$ cat src/rtl/pbbounce_pkg.sv
// rtl/pbbounce_pkg.sv - shared types and constants for the push-button bounce emulator
package pbbounce_pkg;

    // Sequencer states
    typedef enum logic [1:0] {
        ST_IDLE   = 2'd0,
        ST_BOUNCE = 2'd1,
        ST_SETTLE = 2'd2
    } state_t;

    // Right-shifting Fibonacci taps for x^16+x^14+x^13+x^11+1 (bits 0,2,3,5)
    localparam logic [15:0] LFSR_TAPS = 16'h002D;

    // Default LFSR seed
    localparam logic [15:0] LFSR_SEED_DEFAULT = 16'hACE1;

    // One LFSR step: feedback is the parity of the tapped bits, shifted in at the top
    function automatic logic [15:0] lfsr_next(input logic [15:0] s);
        return {^(s & LFSR_TAPS), s[15:1]};
    endfunction

endpackage

$ cat src/rtl/pbbounce_gen_lfsr16.sv
// rtl/pbbounce_gen_lfsr16.sv - free-running 16-bit Fibonacci LFSR with zero-seed guard
module lfsr16
    import pbbounce_pkg::*;
#(
    parameter int OUT_W = 8
) (
    input  logic             clk,
    input  logic             rst_n,
    input  logic [15:0]      seed,
    output logic [OUT_W-1:0] value
);

    logic [15:0] state;

    // Advance every cycle; a zero seed would lock the register, so it becomes 1
    always_ff @(posedge clk or negedge rst_n) begin
        if (!rst_n) begin
            state <= (seed == 16'h0000) ? 16'h0001 : seed;
        end else begin
            state <= lfsr_next(state);
        end
    end

    assign value = state[OUT_W-1:0];

endmodule

$ cat src/rtl/pbbounce_gen.sv
// rtl/pbbounce_gen.sv - push-button bounce emulator (PBBOUNCE_FIXED_GAP_EN selects fixed gaps)
module pbbounce_gen
    import pbbounce_pkg::*;
#(
    parameter int          BOUNCE_MAX = 7,
    parameter int          GAP_W      = 8,
    parameter int          FIX_GAP    = 4,
    parameter int          SETTLE_CYC = 64,
    parameter logic [15:0] LFSR_SEED  = LFSR_SEED_DEFAULT
) (
    input  logic       clk,
    input  logic       rst_n,
    input  logic       req,
    input  logic       level,
    input  logic [2:0] bounces,
    output logic       button,
    output logic       busy,
    output logic       done
);

    // One down-counter serves both the gap and the settle window
    localparam int FIX_W  = $clog2(FIX_GAP + 1);
    localparam int SET_W  = $clog2(SETTLE_CYC + 1);
    localparam int GAP_CW = (GAP_W > FIX_W) ? GAP_W : FIX_W;
    localparam int CNT_W  = (GAP_CW > SET_W) ? GAP_CW : SET_W;
    localparam int TGL_RW = $clog2(2 * BOUNCE_MAX + 1);
    localparam int TGL_W  = (TGL_RW < 1) ? 1 : TGL_RW;

    localparam logic [CNT_W-1:0] SETTLE_M1 = CNT_W'(SETTLE_CYC - 1);

    state_t           state;
    logic [CNT_W-1:0] cnt;
    logic [TGL_W-1:0] left;
    logic [TGL_W-1:0] tgl_req;
    logic [CNT_W-1:0] gap_m1;

    // Toggle count is twice the saturated glitch count so the line ends at the target
    assign tgl_req = (int'(bounces) > BOUNCE_MAX) ? TGL_W'(2 * BOUNCE_MAX)
                                                  : TGL_W'(2 * int'(bounces));

`ifdef PBBOUNCE_FIXED_GAP_EN
    assign gap_m1 = CNT_W'(FIX_GAP - 1);
`else
    logic [GAP_W-1:0] g_raw;

    lfsr16 #(
        .OUT_W (GAP_W)
    ) u_lfsr (
        .clk   (clk),
        .rst_n (rst_n),
        .seed  (LFSR_SEED),
        .value (g_raw)
    );

    // A zero sample would mean no hold at all, so it is treated as a gap of 1
    assign gap_m1 = (g_raw == '0) ? '0 : (CNT_W'(g_raw) - CNT_W'(1));
`endif

    // Sequencer: IDLE accepts a request, BOUNCE emits toggle pairs, SETTLE holds and pulses done
    always_ff @(posedge clk or negedge rst_n) begin
        if (!rst_n) begin
            state  <= ST_IDLE;
            cnt    <= '0;
            left   <= '0;
            button <= 1'b0;
            busy   <= 1'b0;
            done   <= 1'b0;
        end else begin
            case (state)
                ST_IDLE: begin
                    done <= 1'b0;
                    if (req) begin
                        button <= level;
                        busy   <= 1'b1;
                        left   <= tgl_req;
                        if (tgl_req != '0) begin
                            state <= ST_BOUNCE;
                            cnt   <= gap_m1;
                        end else begin
                            state <= ST_SETTLE;
                            cnt   <= SETTLE_M1;
                        end
                    end
                end
                ST_BOUNCE: begin
                    if (cnt != '0) begin
                        cnt <= cnt - CNT_W'(1);
                    end else begin
                        button <= ~button;
                        left   <= left - TGL_W'(1);
                        if (left == TGL_W'(1)) begin
                            state <= ST_SETTLE;
                            cnt   <= SETTLE_M1;
                        end else begin
                            cnt <= gap_m1;
                        end
                    end
                end
                ST_SETTLE: begin
                    if (done) begin
                        done  <= 1'b0;
                        busy  <= 1'b0;
                        state <= ST_IDLE;
                    end else if (cnt == '0) begin
                        done <= 1'b1;
                    end else begin
                        cnt <= cnt - CNT_W'(1);
                    end
                end
                default: begin
                    state <= ST_IDLE;
                end
            endcase
        end
    end

endmodule
$ cat config.mk
export PLATFORM = ihp-sg13g2
export DESIGN_NAME = pbbounce_gen
export DESIGN_NICKNAME = d
export VERILOG_FILES = /design/src/rtl/pbbounce_pkg.sv /design/src/rtl/pbbounce_gen_lfsr16.sv /design/src/rtl/pbbounce_gen.sv
export SDC_FILE = /design/constraint.sdc
export NUM_CORES = 1
export LEC_CHECK = 0
export BUFFER_PORTS_ARGS = -buffer_cell sg13g2_buf_2
export CORE_MARGIN = 22
export CORE_UTILIZATION = 35
export DETAILED_ROUTE_END_ITERATION = 8
export GPL_TIMING_DRIVEN = 0
export REMOVE_ABC_BUFFERS = 1
export SYNTH_ARGS = -nofsm -noshare
export SYNTH_HDL_FRONTEND = slang
export SYNTH_SLANG_ARGS = --single-unit
export TNS_END_PERCENT = 20
$ cat constraint.sdc
create_clock -name clk -period 1.2 [get_ports clk]
set_clock_uncertainty 0.2 [all_clocks]
set_input_delay 0.24 -clock clk [delete_from_list [all_inputs] [get_ports clk]]
set_output_delay 0.24 -clock clk [all_outputs]
set_load 0.05 [all_outputs]
# Yosys cells after proc, flatten, opt, wreduce, memory -nomap -nowiden
# Cells that the tools add are included.
[op_classes]
reduce_logical = 13
n_eq_ne = 9
n_bitwise = 1
add_sub_neg = 3
mux = 26
[ops]
columns = ["operator", "count"]
rows = [
  ["8-bit two-way mux", 7],
  ["8-bit one-hot mux with 3 select lines", 1],
  ["8-bit logical NOT", 2],
  ["16-bit XOR reduction", 1],
  ["8-bit by 1-bit subtractor with 8-bit output (second input constant)", 2],
  ["2-bit != test (second input constant)", 6],
  ["2-bit two-way mux", 5],
  ["4-bit two-way mux", 2],
  ["4-bit one-hot mux with 2 select lines", 1],
  ["4-bit AND reduction", 2],
  ["8-bit nonzero test", 1],
  ["1-bit two-way mux", 6],
  ["1-bit one-hot mux with 2 select lines", 3],
  ["2-bit one-hot mux with 3 select lines", 1],
  ["3-bit AND reduction", 2],
  ["4-bit by 1-bit equality test with 1-bit output (second input constant)", 1],
  ["2-bit nonzero test", 2],
  ["4-bit nonzero test", 1],
  ["4-bit by 1-bit subtractor with 4-bit output (second input constant)", 1],
  ["3-bit nonzero test", 1],
  ["2-bit by 1-bit equality test with 1-bit output (second input constant)", 1],
  ["2-bit equality test (second input constant)", 1],
  ["2-bit logical NOT", 1],
  ["1-bit inverter", 1],
]
[totals]
register_bits = 33
output_inout_bits = 3
elab_cells = 59
in_bits = 7

# Longest topological paths before layout
[depth]
depth_word = 5
ltp_mapped = 7
mapped_depth_nobuf = 5

# Worst setup path after synthesis
# Ideal clock, no wire load.
[synth_timing]
kind = "register -> register"
start = "reg cnt[0]"
end = "reg cnt[5]"
synth_period_minus_slack_ns = 1.326
path_stages_with_launch = 8
path_buffers = 2
path_slack_ns = -0.126
arrival_time_ns = 1.000
path_cell_list = "dfrbpq_1 or4_1 buf_4 nand2b_2 a221oi_1 buf_2 nor4_1 nor3_2"
[synth_via]
elab_chain_len = 4
word_cells_on_any_way = 9
classes_between = "add/sub (1); eq/ne (1); mux (4); reduce/logical (3)"
[synth_rtl]
columns = ["item", "line", "text"]
rows = [
  ["start: declaration", "pbbounce_gen.sv:32", "logic [CNT_W-1:0] cnt;"],
  ["start signal: assignment", "pbbounce_gen.sv:78", "cnt <= gap_m1;"],
  ["start signal: assignment", "pbbounce_gen.sv:87", "cnt <= cnt - CNT_W'(1);"],
  ["start signal: assignment", "pbbounce_gen.sv:95", "cnt <= gap_m1;"],
  ["8-bit by 1-bit subtractor with 8-bit output", "pbbounce_gen.sv:87, pbbounce_gen.sv:107", ""],
  ["8-bit two-way mux", "pbbounce_gen.sv:104", "end else if (cnt == '0) begin"],
  ["8-bit two-way mux", "pbbounce_gen.sv:100", "if (done) begin"],
  ["8-bit one-hot mux with 3 select lines", "pbbounce_gen.sv:69", "case (state)"],
]
# Several ways; a longest one is shown, not always the timed one. The select of a mux whose other input is x is not followed.
# A chain may end at the register's enable or synchronous reset.

# Worst setup path after layout
[layout_timing]
start = "reg cnt[3]"
end = "reg cnt[7]"
# Same word-level chain as after synthesis.

==> flow_metrics.tcl <==
set metrics [dict create \
    drv_slew 0 \
    final_antenna_net_count 0 \
    portBuffers 9 \
    synth-main-ff-cell "dfrbpq_1" \
    via_per_inst 6.54 \
    powerDensity_nw_per_um2 897 \
    cts.htree.levels 3 \
    grt_pass1_wl_um 9990 \
    cts_hold_buf 0 \
    start_util_pct 36.4 \
    die_area_um2 20100 \
    cts_tree "built" \
    track_usage_pct 4.48 \
    dieWidth_um 142 \
    dr.pass1.iters 4 \
    path_cells "or4_1, buf_8, nand2b_2, a221oi_1, buf_2, buf_1, o21ai_1, nand2_1" \
    ys_ff_latch 33 \
    setup_violations 16 \
    rrSetupSlack_ns -0.28 \
    grt_setup_unrepaired "true" \
    coreArea_um2 9210 \
    numCtsBuffers 9 \
    hold_class "flip-flop to flip-flop" \
    cts_root_buffer "buf_4" \
    cpLargestDelayFamily "simple AND/OR/NAND/NOR gates" \
    synth_warnings 1 \
    slew_headroom_pct 84.1 \
    drv_cap 0 \
    violations "hold timing, setup timing" \
    ir_drop_mv 8.81 \
    synth_cells 219 \
    path_class "flip-flop to flip-flop" \
    post-route-period-util_pct 124 \
    grt_max_degree 9 \
    cp-end-kind "flip-flop" \
    drt-initial-drc-count 137 \
    syn_area_um2 3350 \
    drv_fanout 0 \
    overflow 0 \
    clk_pin_slew_worst_paths_ns 0.04 \
    worstMarginPinSlew_ns 0.400 \
    wl_per_cell_um 24.2 \
    drc_errors 0 \
    ios 10 \
    slowest_delay_ns 0.24 \
    avgSynthCellArea_um2 15.3 \
    fp.dieH_um 142 \
    cts_buffer_depth 2 \
    vias 1727 \
    p_leak_nw 353 \
    grt_pass1_vias 1655 \
    setup_slack_ns -0.282 \
    gp_congestion 0.460 \
    area_growth_pct 13.0 \
    seq_area_um2 1620 \
    fmax_ghz 0.675 \
    fin_total_pwr_mw 3.40 \
    drt_wl_total_um 6390 \
    insertion_delay_ns 0.22 \
    cp_data_required_time_ns 1.11 \
    row_count 25 \
    critPathLaunchType "flip-flop" \
    hold_viol 2 \
    dp_hpwl_um 4390 \
    grt_antenna_before_repair 0 \
    arrival_ns 1.39 \
    multi_input_area_um2 1530 \
    period_minus_slack_ns 1.48 \
    drive_above_1_share_pct 16.7 \
    crit_buf_inv 3 \
    synth.distinct_cells 32 \
    whs_ns -0.00641 \
    cts_sinks 33 \
    cp_slowest_cell "or4_1" \
    antenna_cells 0 \
    status "complete, but fails checks" \
    fin_nets 266 \
    finish.utilization_pct 41.2 \
    ys_seq_area_share_pct 48.2 \
    final.fill_count 592 \
    tapcell.inserted 0 \
    crit_fanout 8 \
]
## cell usage in the layout (no fill, tap or decap), types with 5 or more instances in the layout
cell and n:
a21oi_1 17, buf_1 18, buf_2 17, buf_4 12, dfrbpq_1 30, inv_1 28, nand2_1 18, nand2b_1 5
nand3_1 18, nor2_1 10, nor2b_1 6, nor4_1 5, o21ai_1 26
## through the flow
stage	hold slack, ns	cells	setup TNS, ns	setup WS (ns)	instance area, um2
6_report	-0.00641	264	-3.27	-0.282	3790
5_1_grt	0.00290	264	-4.22	-0.345	3790
4_1_cts	0.000109	260	-3.04	-0.259	3750
3_5_place_dp	-0.0112	236	-8.23	-0.671	3470
3_3_place_gp	-0.0148	218	-8.17	-0.747	3340
2_1_floorplan	-0.0164	209	-3.57	-0.405	3260
## report_power, final
| group | internal [mW] | switching, mW |
|---|---|---|
| combinational | 0.404 | 0.533 |
| sequential | 1.76 | 0.134 |
| clock | 0.292 | 0.279 |
| total | 2.45 | 0.945 |
## sequential cells by signal, indices dropped and copies added, names as in the netlist
signal / flops
button: 1
done: 1
state: 2
busy: 1
left: 4
u_lfsr.state: 16
cnt: 8
## synth_stat cells (5+ instances only)
| library cell | n | area share [%] |
|---|---|---|
| o21ai_1 | 26 | 7.0 |
| inv_1 | 21 | 3.4 |
| buf_2 | 5 | 1.4 |
| nor2_1 | 11 | 2.4 |
| nor2b_1 | 6 | 1.6 |
| nand2_1 | 19 | 4.1 |
| a21oi_1 | 17 | 4.6 |
| nor4_1 | 5 | 1.6 |
| nand2b_1 | 5 | 1.4 |
| nand3_1 | 18 | 4.9 |
| dfrbpq_1 | 33 | 48 |
## final timing paths
| path | from | end | cells past startpoint |
|---|---|---|---|
| setup / recovery | cnt[3] | cnt[7] | 8 |
| hold / removal | u_lfsr.state[9] | u_lfsr.state[8] | 0 |
| setup reg to reg | cnt[3] | cnt[7] | 8 |
| hold reg to reg | u_lfsr.state[9] | u_lfsr.state[8] | 0 |
| max in group asynchronous | rst_n | u_lfsr.state[9] | 4 |
| min in group asynchronous | rst_n | u_lfsr.state[8] | 3 |
## cells by family (layout without fill, tap and decap cells)
kind of cell / Yosys count / count (layout) / synth area share [%]
AOI/OAI and AO/OA: 52 / 52 / 15.0
DFF: 33 / 33 / 48.2
buffers and inverters: 31 / 76 / 6.28
xor gates and xnor gates: 4 / 4 / 1.73
muxes: 2 / 2 / 1.08
and+or+nand+nor: 97 / 97 / 27.7
## layout make-up
cell class	instances	share of cell area, %
Multi-Input combinational cell	155	40.5
Timing Repair Buffer	39	9.29
Inverter	21	3.02
Clock inverter	7	1.01
Sequential cell	33	42.8
Clock buffer	9	3.45
## per-layer routing
metal,part of all wire (%),wire length (um),vias to the layer above,track usage (%)
Metal1,-,-,875,-
Metal2,53,3360,760,11.5
Metal3,42,2680,84,6.95
Metal4,5.1,327,8,0
Metal5,0.38,24,-,0
## repair_timing
action,4_1_cts,5_1_grt
setup buffers,10,4
setup endpoints to repair,16,16
pin swaps,7,8
resized for setup,16,3
No activity file was read; power rests on OpenSTA's default activity.
